===== src/rtl/match_controller.sv =====
// Match sequencing for a two-player ball game: kickoff, play, goal celebration, pause, game over.
// Optional match clock is enabled by defining MATCH_TIMER_EN; without it matches end only on WIN_SCORE.
module match_controller #(
    parameter int WIN_SCORE      = 5,
    parameter int KICKOFF_FRAMES = 120,
    parameter int GOAL_FRAMES    = 180,
    parameter int FRAMES_PER_SEC = 60,
    parameter int MATCH_SECONDS  = 90
) (
    input  logic       clk,
    input  logic       reset_n,
    input  logic       frame_tick,
    input  logic       start_btn,
    input  logic       pause_btn,
    input  logic       ball_in_goal1,
    input  logic       ball_in_goal2,
    output logic       goal_player1,
    output logic       goal_player2,
    output logic       clear_scores,
    output logic       reset_positions,
    output logic       freeze,
    output logic [2:0] state,
    output logic [1:0] winner,
    output logic [7:0] time_left
);

    typedef enum logic [2:0] {
        S_IDLE      = 3'd0,
        S_KICKOFF   = 3'd1,
        S_PLAY      = 3'd2,
        S_GOAL      = 3'd3,
        S_PAUSED    = 3'd4,
        S_GAME_OVER = 3'd5
    } state_e;

    localparam logic [15:0] KICK_LAST = 16'(KICKOFF_FRAMES - 1);
    localparam logic [15:0] GOAL_LAST = 16'(GOAL_FRAMES - 1);
    localparam logic [3:0]  WIN       = 4'(WIN_SCORE);

    if (WIN_SCORE < 1 || WIN_SCORE > 9) begin : g_bad_win
        $error("match_controller: WIN_SCORE must be 1..9");
    end
    if (MATCH_SECONDS < 1 || MATCH_SECONDS > 255) begin : g_bad_secs
        $error("match_controller: MATCH_SECONDS must be 1..255");
    end
    if (KICKOFF_FRAMES < 1 || GOAL_FRAMES < 1 || FRAMES_PER_SEC < 1) begin : g_bad_frames
        $error("match_controller: frame counts must be at least 1");
    end

    state_e      state_q, state_d;
    logic [15:0] frame_cnt_q, frame_cnt_d;
    logic [3:0]  score1_q, score1_d;
    logic [3:0]  score2_q, score2_d;
    logic [1:0]  winner_q, winner_d;
    logic        ball1_q, ball2_q;
    logic        gp1_q, gp1_d;
    logic        gp2_q, gp2_d;
    logic        clr_q, clr_d;
    logic        rp_q, rp_d;
    logic        rise1, rise2;

`ifdef MATCH_TIMER_EN
    localparam logic [15:0] SEC_LAST = 16'(FRAMES_PER_SEC - 1);
    logic [7:0]  time_left_q, time_left_d;
    logic [15:0] sec_cnt_q, sec_cnt_d;
`endif

    function automatic logic [3:0] sat_inc(input logic [3:0] v);
        return (v >= 4'd9) ? v : v + 4'd1;
    endfunction

    // Edges are taken against the previous cycle's level, so a ball resting in a goal never rescores.
    assign rise1 = ball_in_goal1 & ~ball1_q;
    assign rise2 = ball_in_goal2 & ~ball2_q;

    // NOTE: sequential state uses non-blocking assignments so every register samples pre-edge values.
    always_ff @(posedge clk or negedge reset_n) begin
        if (!reset_n) begin
            state_q     <= S_IDLE;
            frame_cnt_q <= '0;
            score1_q    <= '0;
            score2_q    <= '0;
            winner_q    <= 2'b00;
            ball1_q     <= 1'b0;
            ball2_q     <= 1'b0;
            gp1_q       <= 1'b0;
            gp2_q       <= 1'b0;
            clr_q       <= 1'b0;
            rp_q        <= 1'b0;
`ifdef MATCH_TIMER_EN
            time_left_q <= '0;
            sec_cnt_q   <= '0;
`endif
        end else begin
            state_q     <= state_d;
            frame_cnt_q <= frame_cnt_d;
            score1_q    <= score1_d;
            score2_q    <= score2_d;
            winner_q    <= winner_d;
            ball1_q     <= ball_in_goal1;
            ball2_q     <= ball_in_goal2;
            gp1_q       <= gp1_d;
            gp2_q       <= gp2_d;
            clr_q       <= clr_d;
            rp_q        <= rp_d;
`ifdef MATCH_TIMER_EN
            time_left_q <= time_left_d;
            sec_cnt_q   <= sec_cnt_d;
`endif
        end
    end

    // NOTE: every signal gets a default before the case so no path leaves one unassigned (no latches).
    always_comb begin
        state_d  = state_q;
        score1_d = score1_q;
        score2_d = score2_q;
        winner_d = winner_q;
        gp1_d    = 1'b0;
        gp2_d    = 1'b0;
        clr_d    = 1'b0;
        rp_d     = 1'b0;
`ifdef MATCH_TIMER_EN
        time_left_d = time_left_q;
        sec_cnt_d   = sec_cnt_q;
`endif

        unique case (state_q)
            S_IDLE, S_GAME_OVER: begin
                if (start_btn) begin
                    state_d  = S_KICKOFF;
                    score1_d = '0;
                    score2_d = '0;
                    winner_d = 2'b00;
                    clr_d    = 1'b1;
                    rp_d     = 1'b1;
`ifdef MATCH_TIMER_EN
                    time_left_d = 8'(MATCH_SECONDS);
                    sec_cnt_d   = '0;
`endif
                end
            end
            S_KICKOFF: begin
                if (frame_tick && frame_cnt_q == KICK_LAST) begin
                    state_d = S_PLAY;
                end
            end
            S_PLAY: begin
                if (rise1) begin
                    gp1_d    = 1'b1;
                    score1_d = sat_inc(score1_q);
                    state_d  = S_GOAL;
                end else if (rise2) begin
                    gp2_d    = 1'b1;
                    score2_d = sat_inc(score2_q);
                    state_d  = S_GOAL;
`ifdef MATCH_TIMER_EN
                end else if (time_left_q == 8'd0) begin
                    state_d = S_GAME_OVER;
                    if (score1_q > score2_q)      winner_d = 2'b01;
                    else if (score2_q > score1_q) winner_d = 2'b10;
                    else                          winner_d = 2'b11;
`endif
                end else if (pause_btn) begin
                    state_d = S_PAUSED;
`ifdef MATCH_TIMER_EN
                end else if (frame_tick) begin
                    if (sec_cnt_q == SEC_LAST) begin
                        sec_cnt_d   = '0;
                        time_left_d = time_left_q - 8'd1;
                    end else begin
                        sec_cnt_d = sec_cnt_q + 16'd1;
                    end
`endif
                end
            end
            S_GOAL: begin
                if (frame_tick && frame_cnt_q == GOAL_LAST) begin
                    if (score1_q == WIN || score2_q == WIN) begin
                        state_d  = S_GAME_OVER;
                        winner_d = (score1_q == WIN) ? 2'b01 : 2'b10;
                    end else begin
                        rp_d    = 1'b1;
                        state_d = S_KICKOFF;
                    end
                end
            end
            S_PAUSED: begin
                if (pause_btn) begin
                    state_d = S_PLAY;
                end
            end
            default: state_d = S_IDLE;
        endcase
    end

    // Phase frame counter runs only in the timed phases and restarts on every state change.
    always_comb begin
        frame_cnt_d = frame_cnt_q;
        if (state_d != state_q) begin
            frame_cnt_d = '0;
        end else if (frame_tick && (state_q == S_KICKOFF || state_q == S_GOAL)) begin
            frame_cnt_d = frame_cnt_q + 16'd1;
        end
    end

    always_comb begin
        state           = state_q;
        freeze          = (state_q != S_PLAY);
        goal_player1    = gp1_q;
        goal_player2    = gp2_q;
        clear_scores    = clr_q;
        reset_positions = rp_q;
        winner          = winner_q;
`ifdef MATCH_TIMER_EN
        time_left       = time_left_q;
`else
        time_left       = 8'd0;
`endif
    end

endmodule


===== config.mk =====
export PLATFORM = asap7
export DESIGN_NAME = match_controller
export DESIGN_NICKNAME = d
export VERILOG_FILES = /design/src/rtl/match_controller.sv
export SDC_FILE = /design/constraint.sdc
export NUM_CORES = 1
export LEC_CHECK = 0
export ABC_AREA = 1
export BUFFER_PORTS_ARGS = -buffer_cell BUFx2_ASAP7_75t_R
export CORE_MARGIN = 1.2
export CORE_UTILIZATION = 55
export CORNER = TC
export DETAILED_ROUTE_END_ITERATION = 10
export GPL_TIMING_DRIVEN = 0
export PLACE_DENSITY = 0.78
export SETUP_SLACK_MARGIN = 2.0
export SYNTH_ARGS = -nofsm -noshare
export SYNTH_HDL_FRONTEND = slang
export SYNTH_SLANG_ARGS = --single-unit

===== constraint.sdc =====
# times in ps, capacitances in fF
create_clock -name clk -period 390 [get_ports clk]
set_input_delay 117 -clock clk [delete_from_list [all_inputs] [get_ports clk]]
set_output_delay 117 -clock clk [all_outputs]
set_load 0.5 [all_outputs]

==> results by group, run 1 <==
Outcome
  • Status: finished clean

Timing
  • Clock period minus worst slack: 355 ps
  • Fmax: 2820 MHz
  • Final setup vio count: 0
  • Final WS setup: 35.1 ps
  • Setup TNS: 0 ps
  • Final Max Slew Viols: 0
  • Max Clock Skew: 5.70 ps
  • Hold Violations, Final: 0
  • RSZ-0062 raised after global routing: no
  • Measured slew at the worst slew-check pin: 154 ps
  • Max_slew headroom: 51.9%
  • Fin crit share: 91.0%

Die
  • Die width: 10.4 um
  • Starting Density: 56.7%
  • Die Y: 10.4 um
  • Core Region: 62.2 um2
  • Die area: 108 um2
  • # rows: 29
  • I/O pins: 25

Finish
  • Most frequent cells in the layout: NOR2x1 (40), INVx1 (36), DFFASRHQNx1 (35), TIEHIx1 (35), NAND2x1 (33)
  • Footprint of the multi-input gates: 18.9 um2
  • Final nets: 332
  • Commonest non-fill, non-tap cell in the layout: NOR2x1
  • Layout Cells excl Fill: 384
  • Fillcell total: 355
  • Share of cells above drive strength 1: 25.2%
  • Register area: 13.3 um2
  • Layout overhead on the synthesized area: 15.2%
  • ANT cells: 0

Critical path
  • Max FO, Critical Path: 9
  • Crit path required time: 273 ps
  • WS Path Type: reg -> out
  • CP endpoint kind: output pin
  • CP top delay family: flip-flops
  • Slowest stage delay, CP: 95 ps
  • CP bufs+invs: 2
  • Worst path slowest cell: DFFASRHQNx1
  • CP startpoint kind: flop
  • Critical path arrival: 238 ps
  • Crit-path cells: INVx6 > NAND3x2 > BUFx2

Place
  • Pre-CTS WS: 9.44 ps
  • GPL Wtd Cong: 0.566
  • IO buf count: 16
  • Hpwl dp: 405 um
  • Dpl cells: 376

Synth
  • Average cell area after synthesis: 0.135 um2
  • Post-synthesis async set-or-reset flop share: 100%
  • Area share of the largest cell type after synthesis: 37.7%
  • Flop and latch count out of synthesis: 35
  • Synthesized cell area: 35.2 um2
  • Cells after Synth: 261
  • Area contributors post-synth: DFFASRHQNx1 (38%), NOR2x1 (9.9%), NAND2x1 (8.2%)
  • Sequential area share after synthesis: 37.7%
  • Predominant post-synthesis flop cell: DFFASRHQNx1
  • Yosys top cell by area: DFFASRHQNx1
  • Warnings from Yosys: 1
  • Netlist cell types: 38

Run
  • Max Cap Viol: 0

Routing
  • Drt drc: 0
  • Final ANT Viol Nets: 0
  • Post-Route WL: 509 um
  • Vias/cell: 5.63
  • Initial drt markers: 26
  • Detailed Routing Iterations Pass 1: 3
  • Vias: 2162
  • Wire per inst: 1.33 um

CTS
  • TritonCTS clock tree: done
  • Setup Fix Bufs, Post-CTS: 0
  • H-tree depth: 2
  • CTS buffer count: 5
  • CTS Root Cell: BUFx2
  • Clk buf depth: 2
  • Clock transition at the registers of the reported paths: 33 ps
  • Num Clock Sinks: 35
  • Resized Gates After CTS: 0
  • Worst-Skew Late Latency: 53 ps
  • CTS Hold Buffers Added: 0

Global routing
  • Number of global-route vias before repair: 2047
  • Largest net degree at the start of global routing: 36
  • GRT overflow: 0
  • Gr usage total: 6.15%
  • First-pass GRT wire length: 878 um

Pwr
  • Worst vdd ir: 2.77 mV
  • Power per Cell Area: 8540 mW/mm2
  • Leak: 30.0 nW
  • Pwr Total: 0.347 mW

Min path
  • Hold Path Class: reg -> reg
[routing by layer]
layer  routed length (um)  part of all wire [%]  GRT usage (%)  vias up
M5                     19                   3.7           2.25        0
M4                     32                   6.3           2.10       19
M1                      -                     -              -      881
M2                    201                    39           13.3     1193
M7                      0                     0              0        -
M6                      0                     0              0        0
M3                    256                    50           12.4       69
[cells in the mapped netlist, types with 4 or more instances]
library cell	number
XNOR2x2	4
NAND2x1	33
NOR2x1	40
NAND3x1	5
BUFx2	8
NAND2x2	4
AND2x2	8
INVx1	36
DFFASRHQNx1	35
AO21x1	15
AND3x1	9
XOR2x2	6
AOI21x1	9
OAI21x1	7
OA21x2	4
OR3x1	4
NOR2x2	11
[logic make-up after synthesis]
logic type             share of synthesized area (%)
XOR/XNOR                                        5.05
AND/OR/NAND/NOR                                 36.2
other                                          0.248
buffers and inverters                           8.57
AO/OA/AOI/OAI                                   12.3
flip-flops                                      37.7
[worst reg2reg max path, stage delays in order (launching register included)]
cell         delay, ps
DFFASRHQNx1         96
NAND2x1             39
NOR2x1              24
INVx1               15
AOI21x1             12
NOR2x1              24
INVx1               15
OAI21x1             15
NAND2x1             14
NOR2x2              15
NAND2x2             21
BUFx12f             34
NOR2x2              12
[registers in the layout (all words and copies together), names as in the netlist]
register         flops
ball1_q              1
ball2_q              1
clear_scores         1
frame_cnt_q         16
goal_player1         1
goal_player2         1
reset_positions      1
score1_q             4
score2_q             4
state                3
winner               2
[area by class of cell]
cell class,count,area share [%]
Multi-Input combinational cell,173,46.4
Sequential cell,35,32.7
Inverter,40,4.78
Tie cell,43,4.63
Tap cell,58,4.17
Timing Repair Buffer,16,2.87
Buffer,11,2.66
Clock buffer,8,1.76
[where the power goes]
part           switching [mW]  internal, mW
sequential             0.0178        0.0897
combinational           0.110        0.0660
clock                  0.0339        0.0287
[final timing paths]
path | slack, ps | cells after the start | end | startpoint
worst max-delay path | 35 | 3 | freeze | state[1]$_DFF_PN0_
worst min-delay path | 55 | 1 | winner[1]$_DFFE_PN0P_ | winner[1]$_DFFE_PN0P_
worst max register to register | 37 | 12 | frame_cnt_q[6]$_DFFE_PN0P_ | state[1]$_DFF_PN0_
worst min register to register | 55 | 1 | winner[1]$_DFFE_PN0P_ | winner[1]$_DFFE_PN0P_
max in group asynchronous | 269 | 1 | frame_cnt_q[2]$_DFFE_PN0P_ | reset_n
min in group asynchronous | 89 | 1 | frame_cnt_q[14]$_DFFE_PN0P_ | reset_n
[per-stage QoR]
step                instance area (um2)  hold slack, ps  utilization (%)
finish                             40.6            55.3             65.3
global route                       40.6            56.4             65.3
CTS                                40.6            55.1             65.3
detailed placement                 39.9            57.2             64.2
global placement                   39.9            57.1             64.2
floorplan                          37.0            54.8                -
(Power assumes the default switching activity.)
==> run 2: changes to the inputs <==
- CORE_UTILIZATION: 55 -> 46
- PLACE_DENSITY: 0.78 -> 0.68
==> results by group, run 2 (synthesis results as in run 1) <==
Outcome
  • Status: finished clean (unchanged)

Timing
  • Hold Violations, Final: 0 (unchanged)
  • RSZ-0062 raised after global routing: no (unchanged)
  • Measured slew at the worst slew-check pin: 153 ps (was 154 ps)
  • Max Clock Skew: 4.85 ps (was 5.70 ps)
  • Setup TNS: 0 ps (unchanged)
  • Fin crit share: 90.6% (was 91.0%)
  • Final WS setup: 36.6 ps (was 35.1 ps)
  • Final Max Slew Viols: 0 (unchanged)
  • Final setup vio count: 0 (unchanged)
  • Clock period minus worst slack: 353 ps (was 355 ps)
  • Fmax: 2830 MHz (was 2820 MHz)
  • Hold Slack: 55.1 ps (was 55.3 ps)
  • Max_slew headroom: 52.1% (was 51.9%)

Critical path
  • Worst R2R Path Depth: 12 (unchanged)
  • Crit-path cells: INVx6 > NAND3x2 > BUFx2 (unchanged)
  • WS Path Type: reg -> out (unchanged)
  • Worst path slowest cell: DFFASRHQNx1 (unchanged)
  • R2r endpoint: frame_cnt_q[6]$_DFFE_PN0P_ (unchanged)
  • Critical path arrival: 236 ps (was 238 ps)
  • CP endpoint kind: output pin (unchanged)
  • Crit path required time: 273 ps (about the same)
  • Register-to-register setup slack: 43 ps (was 37 ps)
  • CP startpoint kind: flop (unchanged)
  • Slowest stage delay, CP: 95 ps (about the same)
  • Reg2Reg Launch Point: state[1]$_DFF_PN0_ (unchanged)
  • Max FO, Critical Path: 9 (unchanged)

CTS
  • Clk buf depth: 2 (unchanged)
  • CTS Root Cell: BUFx2 (unchanged)
  • Num Clock Sinks: 35 (unchanged)
  • TritonCTS clock tree: done (unchanged)
  • Resized Gates After CTS: 0 (unchanged)
  • H-tree depth: 2 (unchanged)
  • Clock transition at the registers of the reported paths: 31 ps (was 33 ps)
  • Worst-Skew Late Latency: 51 ps (was 53 ps)
  • CTS buffer count: 5 (unchanged)
  • CTS Hold Buffers Added: 0 (unchanged)
  • Setup Fix Bufs, Post-CTS: 0 (unchanged)

Pwr
  • Worst vdd ir: 2.83 mV (was 2.77 mV)
  • Power per Cell Area: 8510 mW/mm2 (was 8540 mW/mm2)
  • Leak: 30.0 nW (unchanged)

Finish
  • Most frequent cells in the layout: NOR2x1 (40), INVx1 (36), DFFASRHQNx1 (35), TIEHIx1 (35), NAND2x1 (33) (unchanged)
  • Largest registers: frame_cnt_q (16), score1_q (4), score2_q (4) (unchanged)
  • Fillcell total: 419 (was 355)
  • Largest Register: frame_cnt_q (unchanged)
  • Final nets: 332 (unchanged)
  • Register area: 13.3 um2 (unchanged)
  • Share of cells above drive strength 1: 25.2% (unchanged)
  • Layout overhead on the synthesized area: 15.6% (was 15.2%)
  • Max FFs per register: 16 (unchanged)
  • ANT cells: 0 (unchanged)
  • Footprint of the multi-input gates: 18.9 um2 (unchanged)
  • Commonest non-fill, non-tap cell in the layout: NOR2x1 (unchanged)

Run
  • Max Cap Viol: 0 (unchanged)

Die
  • I/O pins: 25 (unchanged)
  • Die Y: 11.2 um (was 10.4 um)
  • Starting Density: 48.4% (was 56.7%)
  • # rows: 31 (was 29)
  • Die area: 124 um2 (was 108 um2)
  • Die width: 11.2 um (was 10.4 um)
  • Core Region: 72.8 um2 (was 62.2 um2)

Global routing
  • Number of global-route vias before repair: 1998 (was 2047)
  • GRT overflow: 0 (unchanged)
  • GR Util M4: 1.75% (was 2.10%)
  • Largest net degree at the start of global routing: 36 (unchanged)
  • Busiest layer in global routing: M2 (unchanged)
  • Global routing M2 resource utilization: 13.4% (was 13.3%)
  • First-pass GRT wire length: 873 um (was 878 um)
  • GRT M3 Usage: 9.46% (was 12.4%)
  • Gr usage total: 5.35% (was 6.15%)

Routing
  • Initial drt markers: 19 (was 26)
  • Detailed Routing Iterations Pass 1: 3 (unchanged)
  • Final ANT Viol Nets: 0 (unchanged)
  • Wire per inst: 1.31 um (was 1.33 um)
  • M4 Wirelength: 33 um (was 32 um)
  • Post-Route WL: 509 um (unchanged)
  • Vias/cell: 5.57 (was 5.63)
  • Drt drc: 0 (unchanged)
  • Vias: 2162 (unchanged)
  • WL M3: 223 um (was 256 um)
  • M2 wire length: 235 um (was 201 um)

Min path
  • Hold Path Class: reg -> reg (unchanged)
  • Worst Hold Launch: winner[1]$_DFFE_PN0P_ (unchanged)
  • Hold Path Depth: 1 (unchanged)
  • Worst Hold End: winner[1]$_DFFE_PN0P_ (unchanged)

Place
  • GPL Wtd Cong: 0.558 (was 0.566)
  • IO buf count: 16 (unchanged)
  • Hpwl dp: 401 um (was 405 um)
  • Pre-CTS WS: 12.1 ps (was 9.44 ps)
## run 2: cell counts in the layout (fill, tap and decap cells not counted)
No cell type changed its count.
## run 2: area by class of cell
type,instances,share of cell area [%]
multi-input cells,173,46.3
flip-flops and latches,35,32.6
inverters,40,4.76
clock buffers,8,1.76
tie cells,43,4.62
well taps,62,4.44
plain buffers,11,2.65
repair buffers,16,2.87
## run 2: worst max-delay path by stage
stage / startpoint / to / slack [ps] / depth (start not counted)
6_report: state[1]$_DFF_PN0_ / freeze / 37 / 3
4_1_cts: state[1]$_DFF_PN0_ / freeze / 33 / 3
5_1_grt: state[1]$_DFF_PN0_ / freeze / 22 / 3
3_5_place_dp: ball_in_goal1 / frame_cnt_q[6]$_DFFE_PN0P_ / 12 / 12
2_1_floorplan: ball_in_goal1 / frame_cnt_q[8]$_DFFE_PN0P_ / 49 / 11
3_3_place_gp: ball_in_goal1 / frame_cnt_q[6]$_DFFE_PN0P_ / 13 / 12
## run 2: worst max-delay path, delay by kind of cell (launching register included)
family	cells	cell delay, ps
buffers and inverters	2	51
DFF	1	95
and+or+nand+nor	1	36
## run 2: per-layer routing
layer	share of wire, %	vias to the layer above
M6	0	0
M1	-	881
M3	44	83
M4	6.5	13
M7	0	-
M5	2.9	0
M2	46	1185
## run 2: metrics by stage
stage               utilization (%)  instances  power [mW]  area (um2)
floorplan                         -        302       0.265        37.0
global placement               55.0        380       0.286        40.0
detailed placement             55.0        380       0.287        40.0
CTS                            55.9        388       0.350        40.7
global route                   55.9        388       0.362        40.7
finish                         55.9        388       0.346        40.7
## run 2: power by group
| group | switching, mW | leakage [nW] | internal [mW] | total [mW] |
|---|---|---|---|---|
| Clock | 0.0343 | 0.784 | 0.0288 | 0.0630 |
| Combinational | 0.110 | 24.0 | 0.0660 | 0.176 |
| Sequential | 0.0179 | 5.22 | 0.0897 | 0.108 |
